$ cat src/rtl/Tipos.sv
// Shared lock types and constants.
//   senhaPac_t    : 20-digit BCD word, digit [0] is the most recently typed one
//   KEY_STAR      : clear / abort key code from the keypad decoder
//   KEY_HASH      : confirm key code from the keypad decoder
//   DIGITS_BLANK  : empty buffer (every digit 0xF)
//   DIGITS_ABORT  : abort/exit code handed to consumers (every digit 0xB)
package Tipos;

    localparam int NUM_DIGITS = 20;

    typedef logic [NUM_DIGITS-1:0][3:0] senhaPac_t;

    localparam logic [3:0] KEY_STAR = 4'hA;
    localparam logic [3:0] KEY_HASH = 4'hB;

    localparam senhaPac_t DIGITS_BLANK = {NUM_DIGITS{4'hF}};
    localparam senhaPac_t DIGITS_ABORT = {NUM_DIGITS{4'hB}};

    function automatic logic is_digit(input logic [3:0] code);
        return code <= 4'd9;
    endfunction

endpackage

$ cat src/rtl/keypad_digits_inactivity_timer.sv
// inactivity_timer: up-counter that flags LIMIT cycles of inactivity.
//   clk     : system clock
//   rst     : asynchronous, active-high reset
//   clear   : reload the count to 0 (wins over enable)
//   enable  : count this cycle
//   expired : one-cycle pulse while the count sits at LIMIT-1 and is enabled
module inactivity_timer #(
    parameter int LIMIT = 16
) (
    input  logic clk,
    input  logic rst,
    input  logic clear,
    input  logic enable,
    output logic expired
);

    localparam int W = $clog2(LIMIT + 1);

    logic [W-1:0] count;
    logic         at_limit;

    assign at_limit = (count == W'(LIMIT - 1));

    // A clear on the firing cycle suppresses the pulse, so a key arriving
    // exactly at the limit keeps the entry alive.
    assign expired = enable && !clear && at_limit;

    always_ff @(posedge clk or posedge rst) begin
        if (rst) begin
            count <= '0;
        end else if (clear) begin
            count <= '0;
        end else if (enable) begin
            count <= at_limit ? '0 : count + 1'b1;
        end
    end

endmodule

$ cat src/rtl/keypad_digits.sv
// keypad_digits: accumulates keypad digit events into a 20-digit BCD word
// for the lock's setup and unlock stages.
//   clk           : system clock
//   rst           : asynchronous, active-high reset
//   key_valid     : one-cycle key-press pulse
//   key_code      : 0x0-0x9 digit, 0xA star, 0xB hash, 0xC-0xF ignored
//   digitos_value : typed digits (live echo), digit [0] most recent, 0xF unused
//   digitos_valid : one-cycle commit strobe
//   digit_count   : digits held, 0-20
// Build option: define KEYPAD_TIMEOUT_EN to discard an unfinished entry after
// TIMEOUT_CYCLES idle cycles; otherwise TIMEOUT_CYCLES is ignored.
//
// state   | meaning
// --------+---------------------------------------------------------
// EMPTY   | no digits held, outputs blank
// COLLECT | one or more digits held, echoed on digitos_value
// EMIT    | commit cycle, digitos_valid high, buffer clears next cycle
module keypad_digits
    import Tipos::*;
#(
    parameter int TIMEOUT_CYCLES = 250_000_000
) (
    input  logic       clk,
    input  logic       rst,
    input  logic       key_valid,
    input  logic [3:0] key_code,
    output senhaPac_t  digitos_value,
    output logic       digitos_valid,
    output logic [4:0] digit_count
);

    typedef enum logic [1:0] {
        EMPTY,
        COLLECT,
        EMIT
    } state_t;

    state_t     state, state_nxt;
    senhaPac_t  value_nxt;
    logic [4:0] count_nxt;
    logic       valid_nxt;

    logic       key_valid_q;
    logic [3:0] key_code_q;
    logic       timeout_fire;

    // Keys are registered before the FSM so no key_* path reaches the
    // outputs. A pulse seen while the commit is on the outputs is dropped.
    always_ff @(posedge clk or posedge rst) begin
        if (rst) begin
            key_valid_q <= 1'b0;
            key_code_q  <= 4'h0;
        end else begin
            key_valid_q <= key_valid && (state != EMIT);
            key_code_q  <= key_code;
        end
    end

`ifdef KEYPAD_TIMEOUT_EN
    logic timer_clear;
    logic timer_enable;

    assign timer_enable = (state == COLLECT);
    assign timer_clear  = (key_valid_q && (key_code_q <= KEY_HASH)) ||
                          (state != COLLECT);

    inactivity_timer #(
        .LIMIT (TIMEOUT_CYCLES)
    ) u_timer (
        .clk     (clk),
        .rst     (rst),
        .clear   (timer_clear),
        .enable  (timer_enable),
        .expired (timeout_fire)
    );
`else
    // Parameter stays on the interface so both builds share one instantiation.
    localparam int UNUSED_TIMEOUT_CYCLES = TIMEOUT_CYCLES;
    assign timeout_fire = 1'b0;
`endif

    always_ff @(posedge clk or posedge rst) begin
        if (rst) begin
            state         <= EMPTY;
            digitos_value <= DIGITS_BLANK;
            digitos_valid <= 1'b0;
            digit_count   <= 5'd0;
        end else begin
            state         <= state_nxt;
            digitos_value <= value_nxt;
            digitos_valid <= valid_nxt;
            digit_count   <= count_nxt;
        end
    end

    always_comb begin
        state_nxt = state;
        value_nxt = digitos_value;
        count_nxt = digit_count;
        valid_nxt = 1'b0;

        case (state)
            EMPTY, COLLECT: begin
                if (key_valid_q && is_digit(key_code_q)) begin
                    // Oldest digit falls off the top once 20 are held.
                    value_nxt = {digitos_value[NUM_DIGITS-2:0], key_code_q};
                    count_nxt = (digit_count == 5'(NUM_DIGITS)) ?
                                digit_count : digit_count + 5'd1;
                    state_nxt = COLLECT;
                end else if (key_valid_q && key_code_q == KEY_HASH) begin
                    // Empty confirm commits the blank word ("skip").
                    if (state == EMPTY) begin
                        value_nxt = DIGITS_BLANK;
                        count_nxt = 5'd0;
                    end
                    valid_nxt = 1'b1;
                    state_nxt = EMIT;
                end else if (key_valid_q && key_code_q == KEY_STAR) begin
                    if (state == EMPTY) begin
                        value_nxt = DIGITS_ABORT;
                        count_nxt = 5'd0;
                        valid_nxt = 1'b1;
                        state_nxt = EMIT;
                    end else begin
                        value_nxt = DIGITS_BLANK;
                        count_nxt = 5'd0;
                        state_nxt = EMPTY;
                    end
                end else if (timeout_fire) begin
                    value_nxt = DIGITS_BLANK;
                    count_nxt = 5'd0;
                    state_nxt = EMPTY;
                end
            end
            EMIT: begin
                value_nxt = DIGITS_BLANK;
                count_nxt = 5'd0;
                state_nxt = EMPTY;
            end
            default: begin
                value_nxt = DIGITS_BLANK;
                count_nxt = 5'd0;
                state_nxt = EMPTY;
            end
        endcase
    end

endmodule

$ cat config.mk
export PLATFORM = asap7
export DESIGN_NAME = keypad_digits
export DESIGN_NICKNAME = d
export VERILOG_FILES = /design/src/rtl/Tipos.sv /design/src/rtl/keypad_digits_inactivity_timer.sv /design/src/rtl/keypad_digits.sv
export SDC_FILE = /design/constraint.sdc
export NUM_CORES = 1
export LEC_CHECK = 0
export BUFFER_PORTS_ARGS = -buffer_cell BUFx2_ASAP7_75t_R
export CORE_MARGIN = 1.2
export CORE_UTILIZATION = 48
export CORNER = BC
export DETAILED_ROUTE_END_ITERATION = 8
export PLACE_DENSITY = 0.77
export SYNTH_ARGS = -nofsm -noshare
export SYNTH_HDL_FRONTEND = slang
export SYNTH_SLANG_ARGS = --single-unit
$ cat constraint.sdc
# times in ps, capacitances in fF
create_clock -name clk -period 420 [get_ports clk]
set_input_delay 42 -clock clk [delete_from_list [all_inputs] [get_ports clk]]
set_output_delay 42 -clock clk [all_outputs]
set_load 1 [all_outputs]
Yosys cells after proc, flatten, opt, wreduce, memory -nomap -nowiden
Cells that the tools add are included.
{ "totals": {"ff_bits": 93, "latchBits": 0, "ramBits": 0, "romBits": 0, "out_inout_bits": 86, "wordCells": 65, "mem_count": 0} }
{ "classes": {"addsub": 1, "n_mul": 0, "div": 0, "magnitude_cmp": 1, "eq_ne": 8, "n_shift": 0, "mux": 22, "bitwise_logic": 0, "reduce_logical": 8} }
{ "op_table": {"columns": ["cell", "count"], "rows": [
  ["$mux 80", 5],
  ["$mux 79", 1],
  ["$mux 5", 6],
  ["$mux 2", 5],
  ["$eq 4x4->1 const B", 2],
  ["$ne 4x4->1 const B", 2],
  ["$add 5x1->5 const B", 1],
  ["$eq 5x5->1 const B", 1],
  ["$mux 1", 5],
  ["$le 4x4->1 const B", 1],
  ["$logic_and 1x1->1", 4],
  ["$ne 3x3->1 const B", 1],
  ["$reduce_and 3->1", 1],
  ["$eq 2x1->1 const B", 1],
  ["$logic_not 2->1", 1],
  ["$ne 2x2->1 const B", 1],
  ["$reduce_and 2->1", 1],
  ["$reduce_or 2->1", 1]
]} }

Logic depth before layout (Yosys ltp)
Gate-level depths: netlist (run 1).
{ "logic_depth": {"word_depth": 6, "depth_mapped": 6} }

Least setup slack after synthesis (run 1)
Ideal clock, no wire load.
{ "synth_path": {"path_type": "reg-to-reg", "start": "reg key_code_q[3]", "end": "reg digitos_value[0] (netlist name)", "setup_time_ps": 15.5, "t_arrival_ps": 153.9, "path_slack_ps": 250.6, "path_stages_with_launch": 7, "path_buffers": 2, "period_less_slack_ps": 169.4, "path_cell_list": "DFFASRHQNx1 -> NOR2x1 -> AO221x2 -> AND2x4 -> BUFx12f -> BUFx12f -> AOI22x1"} }
{ "synth_via": {"elab_chain_cells": 5, "elab_cells_between_ends": 12, "classes_between": "order compare (1); eq/ne (4); mux (3); reduce/logical (4)"} }
{ "synth_lines": {"columns": ["element", "line_no", "text"], "rows": [
  ["start, declared", "keypad_digits.sv:44", "logic [3:0] key_code_q;"],
  ["start signal, assigned", "keypad_digits.sv:55", "key_code_q <= key_code;"],
  ["branches (longest 5 deep; another with $le 4x4->1)", null, null],
  ["end signal, assigned", "keypad_digits.sv:90", "digitos_value <= value_nxt;"],
  ["end, declared", "keypad_digits.sv:27", "output senhaPac_t digitos_value,"]
]} }
Several ways; the timed one is not identified.
A chain may end at the register's enable or synchronous reset.

Final worst setup path (run 1)
{ "layout_path": {"start": "reg key_code_q[3]", "end": "reg digitos_value[1] (netlist name)"} }
Same word-level chain as after synthesis.

==> metrics.txt, run 1 <==
Post-CTS Setup Inserts=0; Layout Skew=3.79 ps; fin area=~72 um2; slowest stage delay, CP=70 ps; NumNets Final=535; Post-synth ARST share=1.00; TritonCTS Sinks=93; Die Ht=between 10 and 15 um; reg-to-reg endpoint=digitos_value[1]$_DFFE_PP1P_; DPL Wire Length=~750 um; worst-case clock buffer depth=2; Total GRT Usage=0.0729; crit path kind=reg2reg; setup violators final=0; largest net degree at the start of global routing=82; Worst slew margin=0.218; Flop pwr share=0.525; Lkg Pwr=about 36 nW; dpl cells=about 600; Sw Pwr=approximately 0.00026 W; n_diodes=0; RePlAce Congestion=between 0.5 and 0.6; clock latency on the worst-skew pair=around 48 ps; # H-tree levels=3; outcome=finished, final reports clean; Primary FF master, synth=DFFASRHQNx1; Worst Reg-to-Reg Cells=4; CP max stage cell=NOR3x2; final WL=1060 um; Die Width=approximately 14 um; vias in the first global route=about 3600; M2 Routed Length=386 um; Peak supply drop=between 3 and 4 mV; setup_tns=0 ps; Clk pin slew, worst setup/hold paths=around 21 ps; Starting Density=0.501; Power Dens Cells=10800 nW/um2; most frequent cells after synthesis=DFFASRHQNx1, INVx1, AOI22x1; wire length on M3=between 500 and 600 um; Ys Warns=1; Crit Path Max Fanout=28; Final period util=0.696; Setup crit start kind=register; grt total ovfl=0; Synth top area share=0.585; final-layout fill cell count=roughly 630; Pint=0.000520 W; first-pass GRT wire length=1760 um; post-synthesis sequential area ratio=0.585; post-route ant nets=0; Max Freq=3.42 GHz; area grow syn2layout=20.2%; Via density=6.47; Synth area leaders=DFFASRHQNx1, AOI22x1, INVx1; Net Sw Frac=0.335; synthesized area per cell=around 0.17 um2; Crit. Startpoint=key_code_q[3]$_DFF_PP0_; Post-DP Area=between 70 and 80 um2; FF-to-FF setup slack=~130 ps; most common cell in the netlist=DFFASRHQNx1; fin. max-slew vios=0; hold path depth=2; FP Rows=40; worst path arrival time=~320 ps; Clock Power Share=0.243; Syn Std Cell Area=approximately 60 um2; drt wl/cell=roughly 1.7 um; RSZ-0062 raised after global routing=no; Vias=between 3000 and 4000; DRC=0; full die area=around 190 um2; io pins=a little over 90; Placeable Area=120 um2; fin crit period=around 290 ps; Distinct cells, synth=25; max cap viols=0; Critical Path End=digitos_value[1]$_DFFE_PP1P_; Logic pwr share=0.231; TritonCTS buffer count=9; Hold WC Path Type=in2reg; Yosys reg bits=just over 90; critical path capture point type=register; DR WL M4=approximately 140 um; Clock Tree Root=BUFx4; number of DRC markers in iteration 0=between 150 and 200; Port-buffer cells=a little over 90; Worst Tran Pin Value=about 250 ps; worst r2r src=key_code_q[3]$_DFF_PP0_; share of cells above drive strength 1=0.238; 1st-pass router iterations=4; Layout Cells excl Fill=613; post-synthesis cell count=about 350; Yosys top cell by area=DFFASRHQNx1; Final Hold Fails=0; crit-path cells=AOI21x1, NOR3x2, BUFx6f, AOI22x1; TritonCTS clock tree=done; CP Data Required Time=about 450 ps
-- timing repair --
action / in CTS / in global routing
gates resized for setup: 0 / 0
hold buffers: 4 / 3
setup endpoints to repair: 0 / 0
endpoints found under the hold margin: 4 / 3
-- state kept, by name, summed over array words and instances (netlist names) --
signal         cells
digit_count        5
digitos_valid      1
digitos_value     80
key_code_q         4
key_valid_q        1
state              2
-- per-layer routing --
metal,GRT usage,part of all wire,vias to the layer above
M1,-,-,1415
M2,0.177,0.36,2214
M3,0.133,0.47,292
M4,0.0280,0.13,45
M5,0.0251,0.031,0
M6,0,0,0
M7,0,0,-
-- layout by cell type (no fill, tap or decap) --
cell	Yosys	routed
BUFx2	6	101
DFFASRHQNx1	93	93
TIEHIx1	1	93
INVx1	91	90
AOI22x1	79	79
OR3x1	22	22
BUFx4	0	9
AO21x1	8	8
AND3x1	5	5
NOR2x1	4	4
AO22x1	4	4
INVx3	0	3
AOI21x1	2	2
OR4x1	2	2
AOI211x1	2	2
BUFx8	0	2
BUFx3	7	2
BUFx6f	2	2
AO221x2	1	1
INVx2	1	1
NOR3x2	0	1
OR2x2	1	1
AND4x1	1	1
AND2x4	1	1
AND5x1	1	1
AND2x2	1	1
OA21x2	1	1
INVx4	0	1
-- through the flow --
| stage | utilization | setup WS [ps] | total power (W) | hold slack (ps) |
|---|---|---|---|---|
| after floorplan | - | 43.9 | 0.000549 | 32.0 |
| after global placement | 0.585 | 149 | 0.000597 | 38.4 |
| after detailed placement | 0.585 | 145 | 0.000600 | 38.6 |
| after CTS | 0.601 | 143 | 0.000785 | 1.17 |
| after global routing | 0.603 | 120 | 0.000809 | 0.312 |
| final | 0.603 | 128 | 0.000781 | 2.49 |
-- how the worst min path moves through the flow --
stage                                  startpoint  slack (ps)                             to
floorplan                             key_code[0]          32        key_code_q[0]$_DFF_PP0_
global placement    digitos_value[79]$_DFFE_PP1P_          38  digitos_value[79]$_DFFE_PP1P_
detailed placement  digitos_value[76]$_DFFE_PP1P_          39  digitos_value[76]$_DFFE_PP1P_
CTS                                     key_valid           1          key_valid_q$_DFF_PP0_
global route                          key_code[2]         0.3        key_code_q[2]$_DFF_PP0_
finish                                key_code[2]           2        key_code_q[2]$_DFF_PP0_
-- critical path, delay by kind of cell (launching register included) --
kind            cells  cell delay (ps)
flops               1               59
simple gates        1               70
buf+inv             1               40
compound gates      2               80
-- layout make-up --
cell class,count,area (um2),area share
Clock inverter,3,0.233,0.00322
Sequential cell,93,35.3,0.487
Multi-Input combinational cell,136,17.3,0.239
Clock buffer,13,1.41,0.0195
Inverter,92,4.07,0.0562
Tap cell,80,2.33,0.0322
Timing Repair Buffer,103,7.68,0.106
Tie cell,93,4.07,0.0562
-- power by group through the flow --
stage	combinational, W	clock [W]	sequential (W)
after floorplan	0.000135	0	0.000414
after global placement	0.000179	0	0.000418
after detailed placement	0.000181	0	0.000419
after CTS	0.000182	0.000192	0.000410
after global routing	0.000193	0.000202	0.000414
final	0.000181	0.000190	0.000410
-- cell families (layout without fill, tap and decap cells) --
kind of cell | count (synthesis) | in the layout | synth area share
flip-flops | 93 | 93 | 0.585
other | 1 | 93 | 0.000726
AND/OR/NAND/NOR | 39 | 39 | 0.0600
AO/OA/AOI/OAI | 97 | 97 | 0.226
buffers and inverters | 116 | 211 | 0.129
No activity file was read; power rests on OpenSTA's default activity.
==> inputs of run 2 (changes only) <==
--- a/config.mk
+++ b/config.mk
@@ -5,12 +5,13 @@
 export SDC_FILE = /design/constraint.sdc
 export NUM_CORES = 1
 export LEC_CHECK = 0
+export ABC_AREA = 1
 export BUFFER_PORTS_ARGS = -buffer_cell BUFx2_ASAP7_75t_R
 export CORE_MARGIN = 1.2
 export CORE_UTILIZATION = 48
 export CORNER = BC
 export DETAILED_ROUTE_END_ITERATION = 8
-export PLACE_DENSITY = 0.77
+export PLACE_DENSITY = 0.79
 export SYNTH_ARGS = -nofsm -noshare
 export SYNTH_HDL_FRONTEND = slang
 export SYNTH_SLANG_ARGS = --single-unit
==> constraint.sdc (replaced) <==
# times in ps, capacitances in fF
create_clock -name clk -period 240 [get_ports clk]
set_input_delay 24 -clock clk [delete_from_list [all_inputs] [get_ports clk]]
set_output_delay 24 -clock clk [all_outputs]
set_load 1 [all_outputs]
==> run 2 against run 1 <==
  * Sequential cell count unchanged
  * Count of clock-buffer cells in the layout decreased by 3
  * First-iteration DRC count down 26%
  * Cell count increased by 13%
  * Sequential share of layout area fell by 4.3 points
  * Die area up 5.3%
  * Register-to-register slack got worse by 100 ps
  * Cell area is 9.7% higher
  * Combinational power is 140% higher
  * Area after synthesis rose by 6.5%
  * Critical path type unchanged
  * Critical endpoint is now digitos_value[13]$_DFFE_PP1P_
  * Largest cell class unchanged
  * Largest power group unchanged
==> metrics.txt, run 2 <==
Final Hold Fails=0; Primary FF master, synth=DFFASRHQNx1; largest net degree at the start of global routing=31; CP max stage cell=DFFASRHQNx1; grt total ovfl=0; TritonCTS Sinks=93; io pins=93; FF-to-FF setup slack=~26 ps; Net Sw Frac=0.373; Final period util=0.892; worst-case clock buffer depth=2; FF+latch area=about 35 um2; Total GRT Usage=0.0773; Lkg Pwr=roughly 41 nW; drt wl/cell=between 1.5 and 2 um; Die Ht=between 10 and 15 um; Peak supply drop=between 5 and 6 mV; post-route ant nets=0; TritonCTS buffer count=9; area grow syn2layout=23.9%; clock latency on the worst-skew pair=just under 50 ps; post-synthesis sequential area ratio=0.550; setup violators final=0; outcome=finished, final reports clean; n_diodes=0; Ys Warns=1; final-layout fill cell count=683; Max Freq=roughly 4.7 GHz; NumNets Final=about 610; crit path kind=reg2reg; critical path capture point type=register; most common cell in the netlist=INVx1; Logic pwr share=0.294; Vias=roughly 4200; Yosys reg bits=between 90 and 100; Port-buffer cells=92; full die area=195 um2; fin crit period=214 ps; most frequent cells after synthesis=INVx1, DFFASRHQNx1, AOI22x1; first-pass GRT wire length=a little under 2000 um; critical path buffer and inverter count=2; RePlAce Congestion=~0.53; Synth top area share=0.550; setup_tns=0 ps; Clk pin slew, worst setup/hold paths=slightly above 20 ps; worst path arrival time=250 ps; Layout Skew=about 3.3 ps; Die Width=roughly 14 um; largest register by flop count=digitos_value; multi-input combinational cell area=22.3 um2; Yosys top cell by area=DFFASRHQNx1; number of DRC markers in iteration 0=roughly 110; post-synthesis cell count=approximately 410; Clock Power Share=0.213; Worst slew margin=0.738; DPL Wire Length=849 um; Hold WC Path Type=in2async; 1st-pass router iterations=4; Worst Tran Pin Value=between 80 and 90 ps; Setup crit start kind=register; Top Registers=digitos_value: 80 flops, digit_count: 5 flops, key_code_q: 4 flops; Crit Path Max Fanout=30; max reg flops=80; synthesized area per cell=roughly 0.16 um2; final core occ=0.609; # H-tree levels=3; FP Rows=42; vias in the first global route=approximately 4200; Placeable Area=130 um2; Flop pwr share=0.493; Post-CTS Setup Inserts=0; Power Dens Cells=18500 nW/um2; slowest stage delay, CP=58 ps; RSZ-0062 raised after global routing=no; Sw Pwr=around 0.00055 W; Starting Density=0.492; Via density=6.11; DRC=0; TritonCTS clock tree=done; share of cells above drive strength 1=0.247; Post-synth ARST share=1.00; Clock Tree Root=BUFx4; Syn Std Cell Area=between 60 and 70 um2; CP delay by family, top=simple AND/OR/NAND/NOR gates; commonest non-fill, non-tap cells in the layout=BUFx2, INVx1, DFFASRHQNx1, TIEHIx1, AOI22x1; Pint=0.000920 W; max cap viols=0; crit-path cells=NOR2x2, INVx1, NOR2x1, NAND3x1, NAND2x2, BUFx6f, AOI22x1; final WL=about 1200 um; fin. max-slew vios=0; CP Data Required Time=276 ps; Distinct cells, synth=25; Synth area leaders=DFFASRHQNx1, AOI22x1, AOI21x1; commonest non-fill, non-tap cell in the layout=BUFx2
-- run 2: cells by family after synthesis --
kind of cell | count (synthesis) | synth area share
XOR/XNOR | 1 | 0.00250
other | 1 | 0.000682
AO/OA/AOI/OAI | 114 | 0.234
flip-flops | 93 | 0.550
buffers and inverters | 121 | 0.102
AND/OR/NAND/NOR | 75 | 0.111
-- run 2: final timing paths --
check / start / endpoint / cells after the start
setup / recovery: key_code_q[3]$_DFF_PP0_ / digitos_value[13]$_DFFE_PP1P_ / 7
hold / removal: rst / key_code_q[0]$_DFF_PP0_ / 3
setup reg to reg: key_code_q[3]$_DFF_PP0_ / digitos_value[13]$_DFFE_PP1P_ / 7
hold reg to reg: digitos_value[76]$_DFFE_PP1P_ / digitos_value[76]$_DFFE_PP1P_ / 1
max in group asynchronous: rst / digitos_value[48]$_DFFE_PP1P_ / 4
min in group clk: key_valid / key_valid_q$_DFF_PP0_ / 4
-- run 2: layout make-up --
cell class / instances / share of cell area
flip-flops and latches: 93 / 0.444
multi-input cells: 190 / 0.280
repair buffers: 122 / 0.121
inverters: 98 / 0.0552
tie cells: 93 / 0.0512
well taps: 84 / 0.0308
clock buffers: 10 / 0.0125
clock inverters: 5 / 0.00551
-- run 2: power groups by stage --
stage	combinational (W)	clock, W	sequential (W)
final	0.000431	0.000313	0.000724
after global routing	0.000459	0.000332	0.000731
after CTS	0.000436	0.000316	0.000725
after detailed placement	0.000430	0	0.000741
after global placement	0.000425	0	0.000739
after floorplan	0.000312	0	0.000732
-- run 2: what timing repair did --
item / CTS / global route
hold buffers: 15 / 0
resized for setup: 0 / 0
hold endpoints to repair: 21 / 0
-- run 2: tightest hold or removal path, cell delays in order --
cell	delay [ps]
BUFx2	10
BUFx2	13
INVx3	26
-- run 2: stage by stage --
stage | hold slack, ps | std cells | worst slack (ps) | area, um2 | total power, W
4_1_cts | 3.63 | 695 | 31.6 | 79.4 | 0.00148
3_5_place_dp | 25.1 | 665 | 34.5 | 76.9 | 0.00117
2_1_floorplan | 14.0 | 497 | 46.4 | 68.2 | 0.00104
6_report | 5.53 | 695 | 25.8 | 79.4 | 0.00147
5_1_grt | 4.96 | 695 | 19.1 | 79.4 | 0.00152
3_3_place_gp | 25.1 | 665 | 37.8 | 76.9 | 0.00116
-- run 2: metal layers --
metal / vias up / track usage / wire length (um)
M7: - / 0 / 0
M6: 0 / 0 / 0
M5: 0 / 0.0296 / 46
M4: 58 / 0.0244 / 96
M3: 218 / 0.155 / 603
M2: 2379 / 0.170 / 430
M1: 1593 / - / -
==> inputs of run 3 (changes only) <==
--- a/config.mk
+++ b/config.mk
@@ -7,6 +7,7 @@
 export LEC_CHECK = 0
 export ABC_AREA = 1
 export BUFFER_PORTS_ARGS = -buffer_cell BUFx2_ASAP7_75t_R
+export CORE_ASPECT_RATIO = 0.8
 export CORE_MARGIN = 1.2
 export CORE_UTILIZATION = 48
 export CORNER = BC
==> run 3 against run 2 <==
  * Register-to-register slack got worse by 9 ps
  * Highest routed layer unchanged
  * Critical endpoint is now digitos_value[69]$_DFFE_PP1P_
  * Clock skew increased by 0.85 ps
  * Combinational power about the same
  * Clock power increased by 19%
  * Count of clock-buffer cells in the layout increased by 1
==> metrics.txt, run 3 (synthesis results as in run 2) <==
Logic pwr share=0.282; FF+latch area=35.3 um2; TritonCTS Sinks=between 90 and 100; worst r2r src=key_code_q[3]$_DFF_PP0_; Vias=4253; Worst Tran Pin Value=roughly 150 ps; DRC=0; Lkg Pwr=41.7 nW; DPL Wire Length=857 um; Pint=around 0.001 W; final core occ=0.620; share of cells above drive strength 1=0.252; commonest non-fill, non-tap cells in the layout=BUFx2, INVx1, DFFASRHQNx1, TIEHIx1, AOI22x1; Sw Pwr=roughly 0.00055 W; area grow syn2layout=24.1%; drt wl/cell=1.69 um; Post-DP Area=76.7 um2; Post-CTS Setup Inserts=0; Layout Cells excl Fill=slightly below 700; max reg flops=80; critical path capture point type=register; post-route ant nets=0; Peak supply drop=between 5 and 6 mV; Port-buffer cells=slightly above 90; number of DRC markers in iteration 0=137; CP Data Required Time=275 ps; TritonCTS clock tree=done; Top Registers=digitos_value: 80 flops, digit_count: 5 flops, key_code_q: 4 flops; Placeable Area=128 um2; Layout Skew=between 4 and 5 ps; Clock Tree Root=BUFx4; Worst Reg-to-Reg Cells=7; Max Freq=around 4.5 GHz; outcome=finished, final reports clean; io pins=93; Flop pwr share=0.475; dpl cells=roughly 660; Clk pin slew, worst setup/hold paths=~20 ps; full die area=195 um2; Hold WC Path Type=in2reg; commonest non-fill, non-tap cell in the layout=BUFx2; TritonCTS buffer count=9; Critical Path End=digitos_value[69]$_DFFE_PP1P_; Die Ht=12.7 um; worst path arrival time=258 ps; final WL=approximately 1200 um; Net Sw Frac=0.363; Die Width=15.3 um; setup_tns=0 ps; largest register by flop count=digitos_value; Starting Density=0.500; fin area=79.6 um2; clock latency on the worst-skew pair=50 ps; n_diodes=0; Clock Power Share=0.243; setup violators final=0; RSZ-0062 raised after global routing=no; # H-tree levels=3; Final Hold Fails=0; fin crit period=approximately 220 ps; NumNets Final=617; 1st-pass router iterations=4; Crit. Startpoint=key_code_q[3]$_DFF_PP0_; FP Rows=37; Final period util=0.930; grt total ovfl=0; Via density=around 6; multi-input combinational cell area=around 22 um2; FF-to-FF setup slack=~17 ps; max cap viols=0; first-pass GRT wire length=1940 um; vias in the first global route=between 4000 and 5000; crit path kind=reg2reg; RePlAce Congestion=around 0.55; Crit Path Max Fanout=between 40 and 50; final-layout fill cell count=roughly 700; Setup crit start kind=register; fin. max-slew vios=0; reg-to-reg endpoint=digitos_value[69]$_DFFE_PP1P_; largest net degree at the start of global routing=45; Total GRT Usage=0.0761; Power Dens Cells=19200 nW/um2; Worst slew margin=0.540; worst-case clock buffer depth=2
## run 3: changes by cell type in the layout (fill, tap and decap cells not counted), sizes merged
cell,before,now
BUF,132,136
## run 3: area by class of cell
| type | instances | area share |
|---|---|---|
| flip-flops and latches | 93 | 0.443 |
| well taps | 74 | 0.0271 |
| repair buffers | 125 | 0.121 |
| clock inverters | 5 | 0.00586 |
| clock buffers | 11 | 0.0174 |
| tie cells | 93 | 0.0511 |
| multi-input cells | 190 | 0.280 |
| inverters | 98 | 0.0551 |
## run 3: what timing repair did
action,in CTS,in global routing
hold buffers,15,0
endpoints found under the hold margin,14,0
endpoints found under the setup margin,0,0
gates resized for setup,0,0
## run 3: worst max-delay path, stage by stage (launching register included)
cell and delay (ps):
DFFASRHQNx1 57, NOR2x2 18, INVx1 15, NOR2x1 15, NAND3x1 17, NAND2x2 9
BUFx6f 22, AOI22x1 27
## run 3: power groups by stage
stage	clock network, W	registers, W	logic (W)
2_1_floorplan	0	0.000732	0.000312
3_3_place_gp	0	0.000739	0.000424
3_5_place_dp	0	0.000741	0.000429
4_1_cts	0.000376	0.000725	0.000435
5_1_grt	0.000393	0.000731	0.000457
6_report	0.000371	0.000724	0.000430
## run 3: metrics by stage
stage / hold slack, ps / total power, W / setup slack, ps
after global routing: 3.18 / 0.00158 / 16.4
after global placement: 25.1 / 0.00116 / 37.6
after detailed placement: 25.1 / 0.00117 / 31.8
final: 6.21 / 0.00153 / 16.7
after CTS: 3.15 / 0.00154 / 28.3
after floorplan: 14.0 / 0.00104 / 46.4
## run 3: worst min-delay path by stage
stage           startpoint                       to  slack, ps  cells past startpoint
6_report         key_valid    key_valid_q$_DFF_PP0_          6                      4
3_5_place_dp   key_code[3]  key_code_q[3]$_DFF_PP0_         25                      1
5_1_grt          key_valid    key_valid_q$_DFF_PP0_          3                      4
4_1_cts          key_valid    key_valid_q$_DFF_PP0_          3                      4
3_3_place_gp   key_code[0]  key_code_q[0]$_DFF_PP0_         25                      1
2_1_floorplan  key_code[0]  key_code_q[0]$_DFF_PP0_         14                      0
## run 3: layer usage
metal | global-route usage | vias to the layer above | wire length (um)
M7 | 0 | - | 0
M6 | 0 | 0 | 0
M5 | 0.0236 | 0 | 39
M4 | 0.0313 | 57 | 123
M3 | 0.148 | 246 | 578
M2 | 0.173 | 2350 | 423
M1 | - | 1600 | -
